$ cat src/rtl/alu_cmd_sequencer.sv
// Command FIFO plus serial issue/settle/capture sequencer in front of a 4-bit ALU.
// Each command is issued into the ALU, then held until its result is handed off on the valid/ready port.
module alu_cmd_sequencer #(
  parameter int DEPTH  = 4,
  parameter int SETTLE = 1
) (
  input  logic       clk,
  input  logic       rst_n,
  input  logic       cmd_valid,
  output logic       cmd_ready,
  input  logic [3:0] cmd_a,
  input  logic [3:0] cmd_b,
  input  logic [3:0] cmd_op,
  input  logic       cmd_chain,
  output logic [3:0] alu_a,
  output logic [3:0] alu_b,
  output logic [3:0] alu_op,
  input  logic [3:0] alu_x,
  input  logic [3:0] alu_y,
  output logic       res_valid,
  input  logic       res_ready,
  output logic [3:0] res_x,
  output logic [3:0] res_y,
  output logic [3:0] res_op,
  output logic       busy,
  output logic [7:0] done_cnt
);
  localparam int AW = (DEPTH > 1) ? $clog2(DEPTH) : 1;
  localparam logic [3:0] SETTLE_W = 4'(SETTLE);
  localparam logic [AW:0] FULL_CNT = (AW+1)'(DEPTH);

  typedef enum logic [1:0] {S_IDLE, S_WAIT, S_HOLD} state_e;

  state_e        state_q, state_d;
  logic [12:0]   mem_q [DEPTH];
  logic [AW-1:0] wr_ptr_q, wr_ptr_d, rd_ptr_q, rd_ptr_d;
  logic [AW:0]   cnt_q, cnt_d;
  logic [3:0]    settle_q, settle_d;
  logic [3:0]    alu_a_q, alu_a_d, alu_b_q, alu_b_d, alu_op_q, alu_op_d;
  logic [3:0]    res_x_q, res_x_d, res_y_q, res_y_d, res_op_q, res_op_d;
  logic [3:0]    last_y_q, last_y_d;
  logic          res_valid_q, res_valid_d;
  logic [7:0]    done_cnt_q, done_cnt_d;
  logic          full, empty, push, pop;
  logic [12:0]   head;

  // Entry layout: {chain, op, b, a}
  assign full  = (cnt_q == FULL_CNT);
  assign empty = (cnt_q == '0);
  assign push  = cmd_valid && !full;
  assign head  = mem_q[rd_ptr_q];

  always_comb begin
    wr_ptr_d = wr_ptr_q;
    rd_ptr_d = rd_ptr_q;
    cnt_d    = cnt_q;
    if (push) wr_ptr_d = wr_ptr_q + AW'(1);
    if (pop)  rd_ptr_d = rd_ptr_q + AW'(1);
    case ({push, pop})
      2'b10:   cnt_d = cnt_q + (AW+1)'(1);
      2'b01:   cnt_d = cnt_q - (AW+1)'(1);
      default: cnt_d = cnt_q;
    endcase
  end

  always_comb begin
    state_d     = state_q;
    settle_d    = settle_q;
    alu_a_d     = alu_a_q;
    alu_b_d     = alu_b_q;
    alu_op_d    = alu_op_q;
    res_x_d     = res_x_q;
    res_y_d     = res_y_q;
    res_op_d    = res_op_q;
    last_y_d    = last_y_q;
    res_valid_d = res_valid_q;
    done_cnt_d  = done_cnt_q;
    pop         = 1'b0;
    unique case (state_q)
      S_IDLE: begin
        if (!empty) begin
          pop     = 1'b1;
          state_d = S_WAIT;
        end
      end
      S_WAIT: begin
        settle_d = settle_q - 4'd1;
        if (settle_q == 4'd1) begin
          res_x_d     = alu_x;
          res_y_d     = alu_y;
          res_op_d    = alu_op_q;
          last_y_d    = alu_y;
          res_valid_d = 1'b1;
          state_d     = S_HOLD;
        end
      end
      S_HOLD: begin
        if (res_ready) begin
          res_valid_d = 1'b0;
          done_cnt_d  = done_cnt_q + 8'd1;
          if (!empty) begin
            pop     = 1'b1;
            state_d = S_WAIT;
          end else begin
            state_d = S_IDLE;
          end
        end
      end
      default: state_d = S_IDLE;
    endcase
    // Issue: capture always precedes the next pop, so last_y_q is the preceding result.
    if (pop) begin
      alu_a_d  = head[12] ? last_y_q : head[3:0];
      alu_b_d  = head[7:4];
      alu_op_d = head[11:8];
      settle_d = SETTLE_W;
    end
  end

  always_ff @(posedge clk) begin
    if (push) mem_q[wr_ptr_q] <= {cmd_chain, cmd_op, cmd_b, cmd_a};
  end

  always_ff @(posedge clk or negedge rst_n) begin
    if (!rst_n) begin
      state_q     <= S_IDLE;
      wr_ptr_q    <= '0;
      rd_ptr_q    <= '0;
      cnt_q       <= '0;
      settle_q    <= '0;
      alu_a_q     <= '0;
      alu_b_q     <= '0;
      alu_op_q    <= '0;
      res_x_q     <= '0;
      res_y_q     <= '0;
      res_op_q    <= '0;
      last_y_q    <= '0;
      res_valid_q <= 1'b0;
      done_cnt_q  <= '0;
    end else begin
      state_q     <= state_d;
      wr_ptr_q    <= wr_ptr_d;
      rd_ptr_q    <= rd_ptr_d;
      cnt_q       <= cnt_d;
      settle_q    <= settle_d;
      alu_a_q     <= alu_a_d;
      alu_b_q     <= alu_b_d;
      alu_op_q    <= alu_op_d;
      res_x_q     <= res_x_d;
      res_y_q     <= res_y_d;
      res_op_q    <= res_op_d;
      last_y_q    <= last_y_d;
      res_valid_q <= res_valid_d;
      done_cnt_q  <= done_cnt_d;
    end
  end

  assign cmd_ready = !full;
  assign busy      = (state_q != S_IDLE);
  assign alu_a     = alu_a_q;
  assign alu_b     = alu_b_q;
  assign alu_op    = alu_op_q;
  assign res_valid = res_valid_q;
  assign res_x     = res_x_q;
  assign res_y     = res_y_q;
  assign res_op    = res_op_q;
  assign done_cnt  = done_cnt_q;

endmodule

$ cat config.mk
export PLATFORM = asap7
export DESIGN_NAME = alu_cmd_sequencer
export DESIGN_NICKNAME = d
export VERILOG_FILES = /design/src/rtl/alu_cmd_sequencer.sv
export SDC_FILE = /design/constraint.sdc
export NUM_CORES = 1
export LEC_CHECK = 0
export ABC_CLOCK_PERIOD_IN_PS = 528
export BUFFER_PORTS_ARGS = -buffer_cell BUFx2_ASAP7_75t_R
export CAP_MARGIN = 20
export CORE_MARGIN = 1
export CORE_UTILIZATION = 35
export CORNER = BC
export DETAILED_ROUTE_END_ITERATION = 12
export GPL_ROUTABILITY_DRIVEN = 0
export RECOVER_POWER = 100
export SLEW_MARGIN = 20
export SYNTH_ARGS = -nofsm -noshare
export SYNTH_HDL_FRONTEND = slang
export SYNTH_SLANG_ARGS = --single-unit
$ cat constraint.sdc
# times in ps, capacitances in fF
create_clock -name clk -period 528 [get_ports clk]
set_input_delay 105.6 -clock clk [delete_from_list [all_inputs] [get_ports clk]]
set_output_delay 105.6 -clock clk [all_outputs]
set_load 1 [all_outputs]
==> flow_summary_export.csv, run 1 <==
group,metric,value,unit
cts,post_cts_resized,0,
setup_path,crit_path_end_kind,"output pin",
route,dr.pass1.iters,4,
route,vias,4531,
synthesis,async_flop_share,0.4694,
cells_and_area,nFillCells,944,
synthesis,synth.area.top_cells,"DFFASRHQNx1, DFFHQNx1, NAND2x1",
timing,fin_crit,290.9,ps
cells_and_area,antenna_cells,0,
synthesis,synth.top_cell.area_share,0.2556,
synthesis,ys_warn_count,1,
timing,period_share,0.5509,
floorplanning,core,191.8,sq um
status,status,"finished clean",
cts,cts_tree,"built",
timing,max_slew.worst_pin.slew,205.0,ps
pwr,ir_drop,4.284,mV
cells_and_area,area_delta_synth_final,12.22,%
job,drv_cap,0,
floorplanning,fp.dieH,15.96,um
placement,dp_hpwl,946.7,um
timing,slew_headroom,0.3594,
cts,h-tree-depth,3,
worst_hold_path,hold_start,"res_valid",
route,vias_per_cell,6.529,
worst_hold_path,min_to,"res_valid",
timing,slew_violations,0,
synthesis,ys.flop_type,"DFFHQNx1",
route,wire_per_inst,1.882,um
cts,cts-root-buf,"BUFx4",
cts,cts.path.max_buffers,2,
setup_path,worstRegToRegCells,3,
synthesis,postSynthAreaPerCell,0.1354,sq um
route,drc_errors,0,
setup_path,regToRegSetupSlack,239,ps
setup_path,reg2reg_from,"wr_ptr_q[1]",
synthesis,synthCells,504,
pwr,p_per_area,20720,nW/um^2
timing,fin_skew,3.964,ps
pwr,p_leak,0.03963,uW
cts,clkTransAtPathRegs,22,ps
synthesis,synth.most_common_cell,"INVx1",
cts,clock_sinks,98,
synthesis,syn-cell-area,68.23,sq um
route,routed_wl,1.306,mm
setup_path,cp.required,422,ps
floorplanning,rows,51,
floorplanning,start_util,0.3557,
timing,max_freq,3.438,GHz
setup_path,cp_max_fo,7,
pwr,power,1587,uW
cts,cts_hold_buf,0,
floorplanning,fp.dieW,15.96,um
timing,finalSetupViolCount,0,
global_route,grt_remaining_overflow,0,
synthesis,seq_area_frac_synth,0.4778,
synthesis,ys_types,30,
timing,hold_viol_final,0,
timing,tns,0,ps
setup_path,start_kind,"flop",
cells_and_area,final_net_count,612,
synthesis,ys_ff_latch,98,
cts,worstSkewPairLatency,50,ps
global_route,grt.total_usage,0.06239,
cts,cts_setup_buffers,0,
worst_hold_path,hold_depth,1,
global_route,grt_pass1_vias,4034,
timing,rsz0062_at_grt,"false",
global_route,grt_max_degree,47,
synthesis,synth_top_area_cell,"DFFASRHQNx1",
setup_path,crit_arrival,185,ps
route,drt_iter0_drc,111,
setup_path,worst_r2r_endpoint,"mem_q[0][1]",
worst_hold_path,hold_class,"flop to flop",
global_route,grt_pass1_wl,2.078,mm
setup_path,worst-setup-path-type,"flop to output pin",
route,antenna_left,0,
synthesis,ys_top_cells_by_count,"INVx1, DFFHQNx1, NAND2x1",
cells_and_area,drive_gt1_frac,0.2905,
floorplanning,die_area,254.8,sq um
floorplanning,pin_count,60,
placement,port_buffers,59,
cts,cts_buffers,9,
-- cell type report --
class	instances	area, sq um	share of cell area
flip-flops and latches	98	32.60	0.4257
clock buffers	12	2.027	0.02647
inverters	91	3.980	0.05198
well taps	102	2.974	0.03884
multi-input cells	280	28.21	0.3684
tie cells	46	2.012	0.02628
repair buffers	61	4.447	0.05807
clock inverters	4	0.3208	0.004189
-- logic make-up after synthesis --
family,after synthesis,share of synthesized area
DFF,98,0.4778
AOI/OAI and AO/OA,131,0.1989
and+or+nand+nor,133,0.1808
other,1,0.0006410
xor gates and xnor gates,16,0.03761
buffers and inverters,125,0.1043
-- worst max-delay path, cell delays in order (launching register included) --
cell and delay, ps:
DFFASRHQNx1 65, NAND2x1 34, OR2x2 22, BUFx2 13
-- placed cells by master (no fill, tap or decap), drive strengths merged, types with 15 or more instances in the layout --
cell type,Yosys,layout
INV,91,95
OR3,19,19
BUF,34,73
NAND2,49,49
XNOR2,15,15
OA211,34,34
TIEHI,1,46
AND3,30,30
DFFASRHQN,46,46
OA21,35,35
DFFHQN,52,52
AO21,41,41
-- state kept, by name, indices dropped and copies added, names as in the netlist --
register,count
mem_q,52
done_cnt,8
alu_a,4
alu_b,4
alu_op,4
last_y_q,4
res_op,4
res_x,4
settle_q,4
cnt_q,3
rd_ptr_q,2
state_q,2
wr_ptr_q,2
res_valid,1
-- routing by layer --
metal | wire length, um | track usage
M7 | 0 | 0
M6 | 0 | 0
M3 | 553 | 0.1056
M5 | 27 | 0.01413
M2 | 588 | 0.1632
M4 | 136 | 0.02556
-- through the flow --
| stage | cell area (sq um) | util | hold WS, ps | instances | worst slack (ps) |
|---|---|---|---|---|---|
| after floorplan | 70.20 | - | 37.10 | 549 | 309.3 |
| after global placement | 74.53 | 0.3885 | 38.27 | 678 | 246.7 |
| after detailed placement | 74.53 | 0.3885 | 38.46 | 678 | 241.9 |
| after CTS | 76.88 | 0.4007 | 38.58 | 694 | 241.5 |
| after global routing | 76.57 | 0.3991 | 40.29 | 694 | 227.8 |
| final | 76.57 | 0.3991 | 38.33 | 694 | 237.1 |
-- power breakdown --
group	internal [uW]	leakage, uW	switching [uW]	total, uW
Combinational	398	0.0241	321	719
Sequential	518	0.0135	143	661
Clock	108	0.00205	99.2	208
-- worst max-delay path by stage --
stage	start	to	slack, ps	cells past startpoint
4_1_cts	cnt_q[0]	cmd_ready	242	3
3_5_place_dp	wr_ptr_q[1]	mem_q[0][11]	242	3
5_1_grt	wr_ptr_q[1]	mem_q[0][10]	228	3
3_3_place_gp	wr_ptr_q[1]	mem_q[0][2]	247	3
2_1_floorplan	res_ready	cnt_q[2]	309	5
6_report	cnt_q[0]	cmd_ready	237	3
No activity file was read; power rests on OpenSTA's default activity.
==> run 2, diff against run 1 <==
- ABC_CLOCK_PERIOD_IN_PS: 528 -> 285
- clock period: 528 -> 285 ps (I/O delays scaled with it)
==> flow_summary_export.csv, run 2 (synthesized netlist as in run 1, its figures left out) <==
group,metric,value,unit
setup_path,cp.required,228,ps
worst_hold_path,hold_class,"input port to flop",
setup_path,critical_path_buf_inv_count,1,
cts,clock_sinks,98,
route,dr.pass1.iters,3,
cts,cts_buffers,9,
pwr,power_frac_seq,0.406,
setup_path,cp_slowest_stage_delay,63,ps
floorplanning,rows,51,
cells_and_area,drive_gt1_frac,0.2970,
floorplanning,fp.dieH,15.96,um
cells_and_area,instances_no_fill,698,
global_route,grt.total_usage,0.06516,
route,routed_wl,1.367,mm
setup_path,crit_family,"flip-flops",
cts,worstSkewPairLatency,48,ps
pwr,ir_drop,7.114,mV
setup_path,crit_arrival,179,ps
setup_path,crit_path_end_kind,"output pin",
floorplanning,start_util,0.3557,
cells_and_area,area_delta_synth_final,11.56,%
placement,port_buffers,59,
cts,h-tree-depth,3,
timing,max_freq,4.245,GHz
timing,rsz0062_at_grt,"false",
cts,cts_setup_buffers,0,
route,vias,4537,
status,status,"finished clean",
floorplanning,core,191.8,sq um
cells_and_area,antenna_cells,0,
cts,cts_hold_buf,0,
cells_and_area,regMostFlops,"mem_q",
cells_and_area,final_net_count,616,
cells_and_area,nFillCells,974,
pwr,power_switching_share,0.3658,
timing,finalSetupViolCount,0,
global_route,grt_pass1_wl,2.149,mm
placement,dp_hpwl,943.1,um
cells_and_area,final_cell_mix,"INVx1, BUFx2, DFFHQNx1, NAND2x1",
timing,max_slew.worst_pin.slew,153.9,ps
route,vias_per_cell,6.500,
cts,cts-root-buf,"BUFx4",
setup_path,slowest_stage,"DFFASRHQNx1",
setup_path,cp_max_fo,7,
job,drv_cap,0,
pwr,power_frac_comb,0.498,
timing,fin_skew,3.160,ps
global_route,grt_remaining_overflow,0,
setup_path,worstPathCellList,"NAND2x1, OR2x2, BUFx2",
timing,slew_violations,0,
timing,period_share,0.8266,
cts,post_cts_resized,0,
placement,dpl.cell_count,682,
cells_and_area,largest_register_ffs,52,
timing,slew_headroom,0.5191,
route,antenna_left,0,
cells_and_area,final_common_cell,"INVx1",
pwr,p_per_area,37300,nW/um^2
pwr,p_leak,0.03900,uW
route,wire_per_inst,1.958,um
setup_path,start_kind,"flop",
timing,tns,0,ps
route,drc_errors,0,
cts,cts.path.max_buffers,2,
global_route,grt_max_degree,47,
setup_path,worst-setup-path-type,"flop to output pin",
pwr,clkPwrFrac,0.096,
pwr,power.switching,1039,uW
floorplanning,die_area,254.8,sq um
pwr,power.internal,1801,uW
global_route,grt_pass1_vias,4162,
timing,hold_viol_final,0,
cts,cts_tree,"built",
cts,clkTransAtPathRegs,21,ps
floorplanning,fp.dieW,15.96,um
route,drt_iter0_drc,143,
floorplanning,pin_count,60,
timing,fin_crit,235.6,ps
## run 2: final timing paths
check | startpoint | end | slack (ps) | cells after the start
max | cnt_q[0] | cmd_ready | 49 | 3
min | alu_x[0] | res_x[0] | 21 | 2
max reg2reg | state_q[1] | last_y_q[2] | 58 | 5
min reg2reg | res_valid | res_valid | 38 | 1
max in group asynchronous | rst_n | alu_b[2] | 220 | 1
min in group asynchronous | rst_n | last_y_q[1] | 35 | 1
## run 2: area by class of cell
cell class / count / area (sq um) / area share
clock buffers: 15 / 1.400 / 0.01839
inverters: 91 / 3.995 / 0.05248
multi-input cells: 280 / 28.21 / 0.3706
repair buffers: 65 / 4.855 / 0.06378
tie cells: 46 / 2.012 / 0.02643
flip-flops and latches: 98 / 32.60 / 0.4283
well taps: 102 / 2.974 / 0.03907
clock inverters: 1 / 0.07290 / 0.0009577
## run 2: layer usage
metal	up-vias	global-route usage	wire length [um]
M1	1785	-	-
M2	2480	0.1639	609
M3	242	0.1134	590
M4	30	0.02888	140
M5	0	0.01601	27
M6	0	0	0
M7	-	0	0
## run 2: through the flow
| stage | power, uW | area (sq um) | hold WS (ps) | worst slack [ps] | utilization |
|---|---|---|---|---|---|
| after floorplan | 2437 | 70.20 | 37.10 | 103.6 | - |
| after global placement | 2588 | 74.94 | 38.25 | 73.13 | 0.3906 |
| after detailed placement | 2601 | 74.94 | 38.49 | 72.66 | 0.3906 |
| after CTS | 2866 | 76.41 | 19.47 | 52.69 | 0.3983 |
| after global routing | 2949 | 76.12 | 17.43 | 42.36 | 0.3968 |
| final | 2839 | 76.12 | 20.66 | 49.42 | 0.3968 |
## run 2: power groups by stage
stage | Clock [uW] | Sequential (uW) | Combinational (uW)
2_1_floorplan | 0 | 1130 | 1310
3_3_place_gp | 0 | 1180 | 1410
3_5_place_dp | 0 | 1180 | 1420
4_1_cts | 278 | 1160 | 1430
5_1_grt | 293 | 1170 | 1490
6_report | 273 | 1150 | 1410
==> run 3, diff against run 2 <==
- ABC_AREA: not set -> 1
- ABC_CLOCK_PERIOD_IN_PS: 285 -> 194
- clock period: 285 -> 194 ps (I/O delays scaled with it)
==> flow_summary_export.csv, run 3 <==
group,metric,value,unit
status,status,"finished clean",
synthesis,seq_area_frac_synth,0.4961,
setup_path,worst-setup-path-type,"flop to output pin",
timing,fin_hold_ws,3.258,ps
route,vias,4194,
route,routed_wl,1.208,mm
pwr,p_leak,0.03971,uW
synthesis,synthCells,476,
route,drt_iter0_drc,57,
cts,cts_tree,"built",
global_route,grt_max_degree,27,
placement,dpl.cell_count,685,
pwr,clkPwrFrac,0.114,
setup_path,cp_max_fo,3,
timing,slew_violations,0,
cells_and_area,design_area,77.83,sq um
cts,h-tree-depth,3,
timing,max_slew.worst_pin.slew,80.88,ps
cells_and_area,instances_no_fill,704,
cts,cts.path.max_buffers,2,
floorplanning,rows,50,
route,wire_per_inst,1.716,um
pwr,ir_drop,9.990,mV
floorplanning,core,184.4,sq um
synthesis,ys.flop_type,"DFFHQNx1",
cts,clkTransAtPathRegs,20,ps
setup_path,crit_arrival,154,ps
synthesis,async_flop_share,0.4694,
cells_and_area,final_common_cell,"AO21x1",
timing,hold_viol_final,0,
synthesis,synth_top_area_cell,"DFFASRHQNx1",
timing,rsz0062_at_grt,"true",
synthesis,synth.top_cell.area_share,0.2654,
cts,clock_sinks,98,
setup_path,start_kind,"flop",
timing,fin_skew,3.219,ps
route,antenna_left,0,
job,drv_cap,0,
pwr,power_switching_share,0.3748,
cts,cts_buffers,9,
pwr,power_frac_seq,0.380,
synthesis,ys_ff_latch,98,
synthesis,syn-cell-area,65.71,sq um
synthesis,synth.most_common_cell,"AO21x1",
cells_and_area,final_cell_mix,"AO21x1, BUFx2, NOR2x1, INVx1, DFFHQNx1",
global_route,grt_remaining_overflow,0,
cells_and_area,regMostFlops,"mem_q",
cells_and_area,drive_gt1_frac,0.2583,
synthesis,synth.area.top_cells,"DFFASRHQNx1, DFFHQNx1, AO21x1",
timing,max_freq,5.188,GHz
cells_and_area,final_net_count,624,
pwr,power.internal,2651,uW
global_route,grt_pass1_wl,1.955,mm
timing,tns,0,ps
setup_path,cp.required,155,ps
global_route,grt_pass1_vias,3948,
cts,cts-root-buf,"BUFx4",
cells_and_area,largest_register_ffs,52,
placement,dp_hpwl,894,um
pwr,power.switching,1589,uW
setup_path,crit_path_end_kind,"output pin",
route,dr.pass1.iters,4,
floorplanning,die_area,246.6,sq um
cells_and_area,post-route-util,0.4220,
timing,fin_crit,192.8,ps
pwr,power_frac_comb,0.506,
cts,worstSkewPairLatency,49,ps
synthesis,ys_warn_count,1,
synthesis,postSynthAreaPerCell,0.1381,sq um
synthesis,ys_types,26,
route,drc_errors,0,
placement,dpl-instance-area,76.02,sq um
timing,period_share,0.9936,
timing,finalSetupViolCount,0,
cells_and_area,antenna_cells,0,
floorplanning,pin_count,60,
floorplanning,fp.dieH,15.70,um
synthesis,ys_top_cells_by_count,"AO21x1, NOR2x1, INVx1",
global_route,grt.total_usage,0.06183,
floorplanning,fp.dieW,15.70,um
worst_hold_path,hold_class,"input port to flop",
placement,port_buffers,59,
pwr,p_per_area,54480,nW/um^2
timing,slew_headroom,0.7472,
floorplanning,start_util,0.3563,
cells_and_area,area_delta_synth_final,18.44,%
route,vias_per_cell,5.957,
-- run 3: changes by cell type in the layout (fill, tap and decap cells not counted), sizes merged, moves of 12 or more --
cell | before | now
XOR2 | 1 | 13
OA21 | 35 | 21
NOR2 | 3 | 67
AO21 | 41 | 99
XNOR2 | 15 | 0
OR3 | 19 | 1
AND3 | 30 | 17
BUF | 80 | 101
OA211 | 34 | 0
OR4 | 14 | 0
INV | 92 | 67
NAND2 | 49 | 35
-- run 3: timing repair --
| item | CTS | global route |
|---|---|---|
| endpoints found under the setup margin | 1 | 1 |
| gates resized for setup | 1 | 0 |
| pin swaps | 1 | 0 |
| gates cloned | 0 | 0 |
| setup buffers | 1 | 0 |
| hold buffers | 2 | 0 |
| hold endpoints to repair | 22 | 0 |
-- run 3: critical path: stages, from the launching register on --
cell and delay [ps]:
DFFASRHQNx1 51, NAND2x2 18, INVx4 7, NAND2x2 12
BUFx3 16
-- run 3: per-stage QoR --
step                setup WS, ps  total power (uW)
floorplan                 -4.393              3371
global placement           10.06              3784
detailed placement         6.862              3802
CTS                      -0.6121              4286
global route              -5.612              4407
finish                     1.232              4240
-- run 3: kinds of logic after synthesis --
group / Yosys count / share of synthesized area
compound gates: 145 / 0.2114
simple gates: 134 / 0.1901
flops: 98 / 0.4961
buf+inv: 85 / 0.06989
xor+xnor: 13 / 0.03173
other cells: 1 / 0.0006656
-- run 3: area by class of cell --
class | count | area [sq um]
multi-input cells | 292 | 28.42
tie cells | 46 | 2.012
clock buffers | 13 | 1.662
clock inverters | 3 | 0.2624
repair buffers | 88 | 7.100
inverters | 64 | 2.858
fillers | 971 | 106.6
flip-flops and latches | 98 | 32.60
well taps | 100 | 2.916
-- run 3: worst paths after layout --
check / startpoint / endpoint / slack, ps / cells past startpoint
setup / recovery: cnt_q[0] / cmd_ready / 1 / 4
hold / removal: cmd_a[2] / mem_q[0][2] / 3 / 2
setup reg to reg: cnt_q[0] / mem_q[1][4] / 1 / 9
hold reg to reg: alu_b[2] / alu_b[2] / 39 / 1
max in group asynchronous: rst_n / state_q[1] / 112 / 3
min in group asynchronous: rst_n / res_x[3] / 7 / 2
-- run 3: routing by layer --
metal / routed length (um) / vias up / share of wire / global-route usage
M7: 0 / - / 0 / 0
M6: 0 / 0 / 0 / 0
M5: 23 / 2 / 0.019 / 0.01750
M4: 95 / 26 / 0.079 / 0.02020
M3: 521 / 171 / 0.43 / 0.1064
M2: 568 / 2275 / 0.47 / 0.1606
M1: - / 1720 / - / -
-- run 3: power by group through the flow --
stage / clock network [uW] / registers (uW) / logic, uW
after floorplan: 0 / 1620 / 1750
final: 484 / 1610 / 2150
after global routing: 517 / 1630 / 2260
after detailed placement: 0 / 1640 / 2160
after CTS: 495 / 1610 / 2180
after global placement: 0 / 1640 / 2140
